$ cat src/rtl/commit_ctrl_pkg.sv
// ---------------------------------------------------------------------------
// commit_ctrl_pkg
// Shared constants for the in-order commit sequencer and its tag CAM.
//   DEPTH / PTR_W     : default number of in-flight entries and pointer width
//   DATA_W / PC_W     : register data width and PC/tag width
//   RD_W              : architectural register index width
//   NO_TAG            : reserved tag meaning "no producer"; never dispatched
//   TRUE / FALSE      : single-bit boolean constants
// ---------------------------------------------------------------------------
package commit_ctrl_pkg;

    localparam int DEPTH  = 8;
    localparam int PTR_W  = 3;
    localparam int DATA_W = 32;
    localparam int PC_W   = 32;
    localparam int RD_W   = 5;

    localparam logic [PC_W-1:0] NO_TAG = 32'h0000_0000;

    localparam logic TRUE  = 1'b1;
    localparam logic FALSE = 1'b0;

endpackage : commit_ctrl_pkg

$ cat src/rtl/commit_tag_cam.sv
// ---------------------------------------------------------------------------
// commit_tag_cam
// DEPTH-wide tag comparator: reports whether any valid entry holds the key
// tag and, if so, the index of that entry.
//   valid : per-entry valid bits
//   tags  : per-entry PC tags
//   key   : tag being searched for (NO_TAG never hits)
//   hit   : some valid entry carries key
//   idx   : index of the matching entry (0 when no hit)
// ---------------------------------------------------------------------------
module commit_tag_cam #(
    parameter int DEPTH = 8,
    parameter int PTR_W = 3,
    parameter int PC_W  = 32
) (
    input  logic [DEPTH-1:0]           valid,
    input  logic [DEPTH-1:0][PC_W-1:0] tags,
    input  logic [PC_W-1:0]            key,
    output logic                       hit,
    output logic [PTR_W-1:0]           idx
);
    import commit_ctrl_pkg::*;

    // Parallel compare; scanning downwards lets the lowest matching index win,
    // although valid tags are kept unique so at most one entry can match.
    always_comb begin
        hit = FALSE;
        idx = {PTR_W{1'b0}};
        for (int i = DEPTH - 1; i >= 0; i--) begin
            if (valid[i] && (tags[i] == key) && (key != NO_TAG)) begin
                hit = TRUE;
                idx = PTR_W'(i);
            end else begin
                hit = hit;
                idx = idx;
            end
        end
    end

endmodule : commit_tag_cam

$ cat src/rtl/commit_ctrl.sv
// ---------------------------------------------------------------------------
// commit_ctrl
// In-order commit sequencer between execution writeback and the register
// file. Entries are allocated in program order at dispatch, marked done on
// writeback, and retired from the head at most one per cycle. A faulting
// head flushes every in-flight entry and redirects fetch.
//   disp_valid/pc/rd, disp_ready : dispatch handshake (pc doubles as tag)
//   wb_valid/pc/data/exc/target  : execution writeback
//   is_finish_to_rf, rd/data/pc_to_rf : registered commit write port
//   is_exception_to_rf, flush_pc : registered one-cycle flush pulse
//   count                        : occupied entries
// ---------------------------------------------------------------------------
module commit_ctrl #(
    parameter int DEPTH  = commit_ctrl_pkg::DEPTH,
    parameter int PTR_W  = commit_ctrl_pkg::PTR_W,
    parameter int DATA_W = commit_ctrl_pkg::DATA_W,
    parameter int PC_W   = commit_ctrl_pkg::PC_W,
    parameter int RD_W   = commit_ctrl_pkg::RD_W
) (
    input  logic              clk,
    input  logic              rst_n,
    input  logic              disp_valid,
    input  logic [PC_W-1:0]   disp_pc,
    input  logic [RD_W-1:0]   disp_rd,
    output logic              disp_ready,
    input  logic              wb_valid,
    input  logic [PC_W-1:0]   wb_pc,
    input  logic [DATA_W-1:0] wb_data,
    input  logic              wb_exc,
    input  logic [PC_W-1:0]   wb_target,
    output logic              is_finish_to_rf,
    output logic [RD_W-1:0]   rd_to_rf,
    output logic [DATA_W-1:0] data_to_rf,
    output logic [PC_W-1:0]   pc_to_rf,
    output logic              is_exception_to_rf,
    output logic [PC_W-1:0]   flush_pc,
    output logic [PTR_W:0]    count
);
    import commit_ctrl_pkg::*;

    localparam int               CNT_W    = PTR_W + 1;
    localparam logic [CNT_W-1:0] CNT_FULL = CNT_W'(DEPTH);
    localparam logic [CNT_W-1:0] CNT_ZERO = {CNT_W{1'b0}};
    localparam logic [PTR_W-1:0] PTR_ONE  = PTR_W'(1);
    localparam logic [PTR_W-1:0] PTR_ZERO = {PTR_W{1'b0}};

    // Entry storage
    logic [DEPTH-1:0]             valid_q, valid_d;
    logic [DEPTH-1:0]             done_q, done_d;
    logic [DEPTH-1:0]             exc_q, exc_d;
    logic [DEPTH-1:0][PC_W-1:0]   pc_q, pc_d;
    logic [DEPTH-1:0][PC_W-1:0]   target_q, target_d;
    logic [DEPTH-1:0][RD_W-1:0]   rd_q, rd_d;
    logic [DEPTH-1:0][DATA_W-1:0] data_q, data_d;

    // Queue bookkeeping
    logic [PTR_W-1:0] head_q, head_d;
    logic [PTR_W-1:0] tail_q, tail_d;
    logic [CNT_W-1:0] count_q, count_d;

    // Registered register-file interface
    logic              fin_q, fin_d;
    logic              flush_q, flush_d;
    logic [RD_W-1:0]   rd_out_q, rd_out_d;
    logic [DATA_W-1:0] data_out_q, data_out_d;
    logic [PC_W-1:0]   pc_out_q, pc_out_d;
    logic [PC_W-1:0]   flush_pc_q, flush_pc_d;

    // Lookup results and decode
    logic              wb_hit_s;
    logic [PTR_W-1:0]  wb_idx_s;
    logic              dup_hit_s;
    logic [PTR_W-1:0]  dup_idx_unused_s;
    logic              disp_ready_s;
    logic              disp_fire_s;
    logic              head_done_s;
    logic              head_retire_s;
    logic              head_flush_s;

    commit_tag_cam #(.DEPTH(DEPTH), .PTR_W(PTR_W), .PC_W(PC_W)) u_wb_cam (
        .valid (valid_q),
        .tags  (pc_q),
        .key   (wb_pc),
        .hit   (wb_hit_s),
        .idx   (wb_idx_s)
    );

    commit_tag_cam #(.DEPTH(DEPTH), .PTR_W(PTR_W), .PC_W(PC_W)) u_dup_cam (
        .valid (valid_q),
        .tags  (pc_q),
        .key   (disp_pc),
        .hit   (dup_hit_s),
        .idx   (dup_idx_unused_s)
    );

    // Dispatch acceptance and head-of-queue decode
    always_comb begin
        // A duplicate tag would make writeback ambiguous; the flush pulse
        // cycle refuses dispatch so the redirected stream starts clean.
        disp_ready_s  = (count_q != CNT_FULL) && !dup_hit_s && !flush_q;
        disp_fire_s   = disp_valid && disp_ready_s;
        head_done_s   = valid_q[head_q] && done_q[head_q];
        head_flush_s  = head_done_s && exc_q[head_q];
        head_retire_s = head_done_s && !exc_q[head_q];
    end

    // Next-state for entries, pointers and the register-file port
    always_comb begin
        valid_d    = valid_q;
        done_d     = done_q;
        exc_d      = exc_q;
        pc_d       = pc_q;
        target_d   = target_q;
        rd_d       = rd_q;
        data_d     = data_q;
        head_d     = head_q;
        tail_d     = tail_q;
        count_d    = count_q;
        fin_d      = FALSE;
        flush_d    = FALSE;
        rd_out_d   = rd_out_q;
        data_out_d = data_out_q;
        pc_out_d   = pc_out_q;
        flush_pc_d = flush_pc_q;

        if (head_flush_s) begin
            // Faulting head: emit redirect with the link value and drop
            // everything, including any dispatch/writeback this cycle.
            flush_d    = TRUE;
            flush_pc_d = target_q[head_q];
            rd_out_d   = rd_q[head_q];
            data_out_d = data_q[head_q];
            valid_d    = {DEPTH{1'b0}};
            done_d     = {DEPTH{1'b0}};
            exc_d      = {DEPTH{1'b0}};
            head_d     = PTR_ZERO;
            tail_d     = PTR_ZERO;
            count_d    = CNT_ZERO;
        end else begin
            if (head_retire_s) begin
                valid_d[head_q] = FALSE;
                head_d          = head_q + PTR_ONE;
                // x0 writes are discarded but still retire the entry.
                if (rd_q[head_q] != {RD_W{1'b0}}) begin
                    fin_d      = TRUE;
                    rd_out_d   = rd_q[head_q];
                    data_out_d = data_q[head_q];
                    pc_out_d   = pc_q[head_q];
                end else begin
                    fin_d = FALSE;
                end
            end else begin
                head_d = head_q;
            end

            if (wb_valid && wb_hit_s) begin
                done_d[wb_idx_s]   = TRUE;
                exc_d[wb_idx_s]    = wb_exc;
                data_d[wb_idx_s]   = wb_data;
                target_d[wb_idx_s] = wb_target;
            end else begin
                done_d = done_d;
            end

            if (disp_fire_s) begin
                valid_d[tail_q] = TRUE;
                done_d[tail_q]  = FALSE;
                exc_d[tail_q]   = FALSE;
                pc_d[tail_q]    = disp_pc;
                rd_d[tail_q]    = disp_rd;
                tail_d          = tail_q + PTR_ONE;
            end else begin
                tail_d = tail_q;
            end

            count_d = count_q + CNT_W'(disp_fire_s) - CNT_W'(head_retire_s);
        end
    end

    // State and output registers with asynchronous reset
    always_ff @(posedge clk or negedge rst_n) begin
        if (!rst_n) begin
            valid_q    <= {DEPTH{1'b0}};
            done_q     <= {DEPTH{1'b0}};
            exc_q      <= {DEPTH{1'b0}};
            pc_q       <= {(DEPTH*PC_W){1'b0}};
            target_q   <= {(DEPTH*PC_W){1'b0}};
            rd_q       <= {(DEPTH*RD_W){1'b0}};
            data_q     <= {(DEPTH*DATA_W){1'b0}};
            head_q     <= PTR_ZERO;
            tail_q     <= PTR_ZERO;
            count_q    <= CNT_ZERO;
            fin_q      <= FALSE;
            flush_q    <= FALSE;
            rd_out_q   <= {RD_W{1'b0}};
            data_out_q <= {DATA_W{1'b0}};
            pc_out_q   <= {PC_W{1'b0}};
            flush_pc_q <= {PC_W{1'b0}};
        end else begin
            valid_q    <= valid_d;
            done_q     <= done_d;
            exc_q      <= exc_d;
            pc_q       <= pc_d;
            target_q   <= target_d;
            rd_q       <= rd_d;
            data_q     <= data_d;
            head_q     <= head_d;
            tail_q     <= tail_d;
            count_q    <= count_d;
            fin_q      <= fin_d;
            flush_q    <= flush_d;
            rd_out_q   <= rd_out_d;
            data_out_q <= data_out_d;
            pc_out_q   <= pc_out_d;
            flush_pc_q <= flush_pc_d;
        end
    end

    assign disp_ready         = disp_ready_s;
    assign is_finish_to_rf    = fin_q;
    assign rd_to_rf           = rd_out_q;
    assign data_to_rf         = data_out_q;
    assign pc_to_rf           = pc_out_q;
    assign is_exception_to_rf = flush_q;
    assign flush_pc           = flush_pc_q;
    assign count              = count_q;

endmodule : commit_ctrl

$ cat config.mk
export PLATFORM = asap7
export DESIGN_NAME = commit_ctrl
export DESIGN_NICKNAME = d
export VERILOG_FILES = /design/src/rtl/commit_ctrl_pkg.sv /design/src/rtl/commit_tag_cam.sv /design/src/rtl/commit_ctrl.sv
export SDC_FILE = /design/constraint.sdc
export NUM_CORES = 2
export LEC_CHECK = 0
export BUFFER_PORTS_ARGS = -buffer_cell BUFx3_ASAP7_75t_R
export CORE_ASPECT_RATIO = 0.75
export CORE_UTILIZATION = 55
export CORNER = TC
export DETAILED_ROUTE_END_ITERATION = 10
export HOLD_SLACK_MARGIN = 5.0
export PLACE_DENSITY = 0.74
export SETUP_SLACK_MARGIN = 30.0
export SKIP_CTS_REPAIR_TIMING = 1
export SLEW_MARGIN = 20
export SYNTH_ARGS = -nofsm -noshare
export SYNTH_HDL_FRONTEND = slang
export SYNTH_HIERARCHICAL = 1
export SYNTH_MINIMUM_KEEP_SIZE = 0
export SYNTH_SLANG_ARGS = --single-unit
$ cat constraint.sdc
# times in ps, capacitances in fF
create_clock -name clk -period 660 [get_ports clk]
set_input_delay 66 -clock clk [delete_from_list [all_inputs] [get_ports clk]]
set_output_delay 66 -clock clk [all_outputs]
set_load 2 [all_outputs]
# Yosys cells after proc, flatten, opt, wreduce, memory -nomap -nowiden
# Cells that the tools add are included.
dict set report classes {
  addsub 4
  multipliers 0
  div_mod_pow 0
  n_lt_le_gt_ge 6
  eq_ne 17
  shifts 0
  mux 82
  bitwise 8
  reduce_logical 55
}
# cell count
set ops {}
lappend ops {{256-bit bitwise mux} 3}
lappend ops {{32-bit equality test} 16}
lappend ops {{32-bit binary-select mux with 3-bit select} 3}
lappend ops {{32-bit 2-to-1 mux} 8}
lappend ops {{32-bit demux with 3-bit select} 2}
lappend ops {{8-bit 2-to-1 mux} 12}
lappend ops {{32-bit nonzero test} 2}
lappend ops {{1-bit logical AND} 42}
lappend ops {{40-bit bitwise mux} 1}
lappend ops {{3-bit 2-to-1 mux} 12}
lappend ops {{1-bit 2-to-1 mux} 26}
lappend ops {{5-bit 2-to-1 mux} 5}
lappend ops {{8-bit AND} 3}
lappend ops {{8-bit NOT} 2}
lappend ops {{8-bit bitwise OR} 2}
lappend ops {{5-bit binary-select mux with 3-bit select} 1}
lappend ops {{5-bit demux with 3-bit select} 1}
lappend ops {{3-bit by 4-bit < comparator with 1-bit output (second input constant)} 3}
lappend ops {{1-bit binary-select mux with 3-bit select} 3}
lappend ops {{1-bit demux with 3-bit select} 3}
lappend ops {{3-bit by 1-bit greater-or-equal comparator with 1-bit output (second input constant)} 3}
lappend ops {{8-bit bitwise mux} 1}
lappend ops {{3-bit by 1-bit adder with 3-bit output (second input constant)} 2}
lappend ops {{2-bit AND reduction} 3}
lappend ops {{9 further kinds} 13}
dict set report word_totals {
  regBits 945
  latchBits 0
  mem_bits_rw 0
  romBits 0
  in_bits 138
  output_inout_bits 108
  elab_cells 216
  n_memories 0
}

# Logic depth before layout (Yosys ltp)
dict set report logic_depth {
  depth_word 21
  ltp_mapped 18
}

# Modules after synthesis
# Netlist, hierarchy kept.
# module instances cells_each area_each_um2 seq_area_each_um2
set by_module_without_submodules {}
lappend by_module_without_submodules {commit_ctrl 1 4516 679.472 358.231}
lappend by_module_without_submodules {commit_tag_cam 2 491 56.760 0.000}

# Least setup slack after synthesis
# No wires, ideal clock.
dict set report synth_timing {
  path_kind {input to register}
  startpoint {input port disp_pc[29]}
  endpoint {register pc_q[137] (netlist bit)}
  arrival_time_ps 535.1
  t_required_ps 640.8
  setup_slack_ps 105.8
  stages 18
  path_cell_list {BUFx3 > XOR2x2 > OR4x1 > OR5x1 > OR4x1 > OR3x1 > NAND2x1 > NOR2x1 > NAND2x2 > NOR2x1 > OA211x2 > BUFx2 > AND2x2 > AND3x1 > BUFx3 > BUFx6f > NOR2x1 > AO21x1}
}
dict set report synth_between {
  elab_chain_cells 16
}
# element line_no
set synth_rtl {}
lappend synth_rtl {{from (decl)} commit_ctrl.sv:23} ;# input logic [PC_W-1:0] disp_pc,
lappend synth_rtl {{32-bit equality test} commit_tag_cam.sv:30} ;# if (valid[i] && (tags[i] == key) && (key != NO_TAG)) begin
lappend synth_rtl {{1-bit logical AND (2 in series)} commit_tag_cam.sv:30}
lappend synth_rtl {{1-bit 2-to-1 mux (7 in series)} commit_tag_cam.sv:30}
lappend synth_rtl {{1-bit 2-to-1 mux *} commit_tag_cam.sv:30}
lappend synth_rtl {{net dup_hit_s} commit_ctrl.sv:72} ;# logic dup_hit_s;
lappend synth_rtl {{1-bit zero test *} commit_ctrl.sv:100} ;# disp_ready_s = (count_q != CNT_FULL) && !dup_hit_s && !flush_q;
lappend synth_rtl {{1-bit logical AND * (2 in series)} commit_ctrl.sv:100}
lappend synth_rtl {{1-bit logical AND *} commit_ctrl.sv:101} ;# disp_fire_s = disp_valid && disp_ready_s;
lappend synth_rtl {{2-bit AND reduction (no line) *} n/a}
lappend synth_rtl {{to (signal assigned)} commit_ctrl.sv:186} ;# pc_q <= {(DEPTH*PC_W){1'b0}};
lappend synth_rtl {{to (signal assigned)} commit_ctrl.sv:203} ;# pc_q <= pc_d;
lappend synth_rtl {{to (decl)} commit_ctrl.sv:51} ;# logic [DEPTH-1:0][PC_W-1:0] pc_q, pc_d;
# The timed path passes the listed nets; every way through them passes the cells marked *.
# A chain may end at the register's enable or synchronous reset.

# Worst setup path after layout
dict set report layout_timing {
  startpoint {register pc_q[144] (netlist bit)}
  endpoint {register target_q[145] (netlist bit)}
}
# element line_no
set layout_lines {}
lappend layout_lines {{32-bit equality test} commit_tag_cam.sv:30}
lappend layout_lines {{1-bit logical AND (2 in series)} commit_tag_cam.sv:30}
lappend layout_lines {{1-bit 2-to-1 mux (5 in series)} commit_tag_cam.sv:30}
lappend layout_lines {{net wb_hit_s} commit_ctrl.sv:70} ;# logic wb_hit_s;
lappend layout_lines {{1-bit logical AND} commit_ctrl.sv:156} ;# if (wb_valid && wb_hit_s) begin
lappend layout_lines {{2-bit AND reduction (no line)} n/a}
lappend layout_lines {{to (signal assigned)} commit_ctrl.sv:187} ;# target_q <= {(DEPTH*PC_W){1'b0}};
lappend layout_lines {{to (signal assigned)} commit_ctrl.sv:204} ;# target_q <= target_d;
lappend layout_lines {{to (decl)} commit_ctrl.sv:52} ;# logic [DEPTH-1:0][PC_W-1:0] target_q, target_d;
# The timed path passes the listed nets, and every way through them passes these cells.

==> metrics.md <==
| Metric | Value |
|---|---|
| Congestion Overflow GR | `0` |
| Setup TNS | `0 ps` |
| Layout Nets | `approximately 6,700` |
| Worst Path Arrival | `a little over 700 ps` |
| Startpoint types | `flip-flop` |
| Max-slew headroom | `-3.00%` |
| CP max stage delay | `approximately 73 ps` |
| Post-route minimum period | `roughly 650 ps` |
| Area grow syn2layout | `11.5%` |
| Vias/cell | `between 8 and 9` |
| DRC | `0` |
| Setup WS post-layout | `~9.9 ps` |
| CTS tree | `built` |
| Worst path slowest cell | `DFFASRHQNx1` |
| Gpl congestion | `roughly 0.82` |
| # port buffers | `roughly 250` |
| Row Count | `121` |
| Wire per inst | `~3.5 um` |
| Crit path capture | `target_q[145]` |
| Critical path endpoint category | `flip-flop` |
| Pins Over Slew Limit | `18` |
| Commonest cells after routing, fill and taps aside | `945 x DFFASRHQNx1, 945 x TIEHIx1, 841 x AO21x1` |
| Die Height | `between 30 and 40 um` |
| Layout cell share with drive strength beyond 1 | `roughly 30%` |
| Worst slew pin tran | `roughly 330 ps` |
| RSZ-0062 raised after global routing | `true` |
| DRT Wirelength | `roughly 24,000 um` |
| Vias in the first global route | `~51,000` |
| Post-route antenna net violation count | `0` |
| Via count | `about 61,000` |
| Crit-path cells | `INVx1 -> XOR2x2 -> OR4x1 -> OR5x1 -> OR4x1 -> NAND2x1 -> NOR2x1 -> NAND2x2 -> INVx1 -> OR3x1 -> OR3x1 -> OR2x2 -> BUFx24 -> NAND2x1 -> OA21x2` |
| Initial Util | `a little under three fifths` |
| Worst path required time | `around 730 ps` |
| Synthesized instance count | `between 5,000 and 6,000` |
| Non-Filler Instances | `6,882` |
| Worst Hold Class | `in -> reg` |
| Die Area | `0.00160 mm^2` |
| Fmax | `approximately 1500 MHz` |
| First drt pass iteration count | `5` |
| Peak supply drop | `between 0.005 and 0.006 V` |
| First-pass GRT wire length | `between 30,000 and 40,000 um` |
| CP delay by family, top | `simple AND/OR/NAND/NOR gates` |
| Clock Latency Late Sink | `roughly 99 ps` |
| Mapped Area | `just under 800 um^2` |
| Placed cell count | `around 6,700` |
| Static leakage | `688 nW` |
| Ys Warns | `34` |
| Average size of a mapped cell | `roughly 0.14 um^2` |
| WP buf/inv | `3` |
| Max Clock Skew | `13.8 ps` |
| # diodes | `0` |
| Number of buffers created by CTS | `approximately 50` |
| GRT Total Usage | `17.1%` |
| Crit path kind | `reg -> reg` |
| Ports | `about 250` |
| Die Wd | `roughly 46 um` |
| Worst R2R Setup Slack | `between 9 and 10 ps` |
| Stages on worst setup path | `15` |
| Status | `finished, violations left` |
| RR Endpoint | `target_q[145]` |
| Fin. Hold Viols | `0` |
| Crit path launch | `pc_q[144]` |
| Root Buffer | `BUFx16f` |
| Final cycle utilization of the critical path | `between 90% and 100%` |
| Core area | `0.00143 mm^2` |
| Crit Path Max Fanout | `54` |
| Path depth of the worst reg2reg path | `15` |
| Overall power | `~0.0076 W` |
| CTS Sinks | `~950` |
| DPL Wire Length | `15,900 um` |
| Max-cap violations | `0` |
| Setup violators final | `0` |
| Number of fill cells | `7,208` |
| Clock transition at path regs | `approximately 26 ps` |
| Reg2Reg Launch Point | `pc_q[144]` |
| Initial DRC Count | `2,244` |
| Failing checks | `max-slew violations` |
| Clk buf depth | `3` |
| H-tree depth | `2` |
| Pre-CTS setup slack | `approximately 22 ps` |
| Power density cells | `approximately 8600 mW/mm^2` |
| Pin count of the biggest net entering global routing | `roughly 140` |
worst reg2reg max path, delay by kind of cell (launching register included):
| family | cells | stage delay [ps] |
|---|---|---|
| simple gates | 10 | 425 |
| flops | 1 | 73 |
| compound gates | 1 | 27 |
| xor+xnor | 1 | 32 |
| buf+inv | 3 | 70 |
layout make-up:
| cell class | instances | area [um^2] | share of cell area, % |
|---|---|---|---|
| multi-input combinational | 3511 | 374 | 42.3 |
| sequential | 945 | 358 | 40.6 |
| timing repair buffer | 466 | 46.6 | 5.27 |
| tie | 945 | 41.3 | 4.68 |
| inverter | 622 | 27.7 | 3.14 |
| clock buffer | 67 | 23.9 | 2.71 |
| tap | 303 | 8.84 | 1.00 |
| clock inverter | 23 | 2.70 | 0.306 |
power breakdown:
| part | switching, W | total (W) | leakage [nW] | internal, W |
|---|---|---|---|---|
| sequential | 0.000281 | 0.00234 | 181 | 0.00205 |
| clock | 0.000626 | 0.00145 | 41.3 | 0.000829 |
| combinational | 0.00207 | 0.00384 | 466 | 0.00177 |
| total | 0.00298 | 0.00763 | 688 | 0.00465 |
registers in the layout (all words and copies together) (netlist names):
signal              flops
data_q                256
pc_q                  256
target_q              256
rd_q                   40
data_to_rf             32
flush_pc               32
pc_to_rf               32
done_q                  8
exc_q                   8
valid_q                 8
rd_to_rf                5
count                   4
head_q                  3
tail_q                  3
is_exception_to_rf      1
is_finish_to_rf         1
per-layer routing:
metal | wire (um) | vias up | track usage [%]
M4 | 5190 | 1005 | 10.6
M3 | 9970 | 6806 | 29.4
M1 | - | 19754 | -
M5 | 853 | 240 | 3.76
M6 | 344 | 10 | 1.45
M7 | 14 | - | 0.0828
M2 | 7400 | 33042 | 41.2
worst min-delay path by stage:
stage / startpoint / to / slack [ps] / depth (start not counted)
final: wb_target[24] / target_q[120] / 10 / 3
after global routing: disp_pc[14] / pc_q[46] / 7 / 2
after CTS: rst_n / target_q[233] / -30 / 1
after detailed placement: rd_to_rf[3] / rd_to_rf[3] / 60 / 1
after global placement: rd_to_rf[3] / rd_to_rf[3] / 61 / 1
after floorplan: rst_n / count[0] / 45 / 0
metrics by stage:
stage               utilization, %  instance area, um^2  hold WS (ps)
floorplan                        -                  833          44.8
global placement              59.2                  847          61.4
detailed placement            59.2                  847          60.4
CTS                           61.1                  873         -29.7
global route                  61.8                  883          6.52
finish                        61.8                  883          9.57
Note: power is estimated with default switching activity, not from simulation.
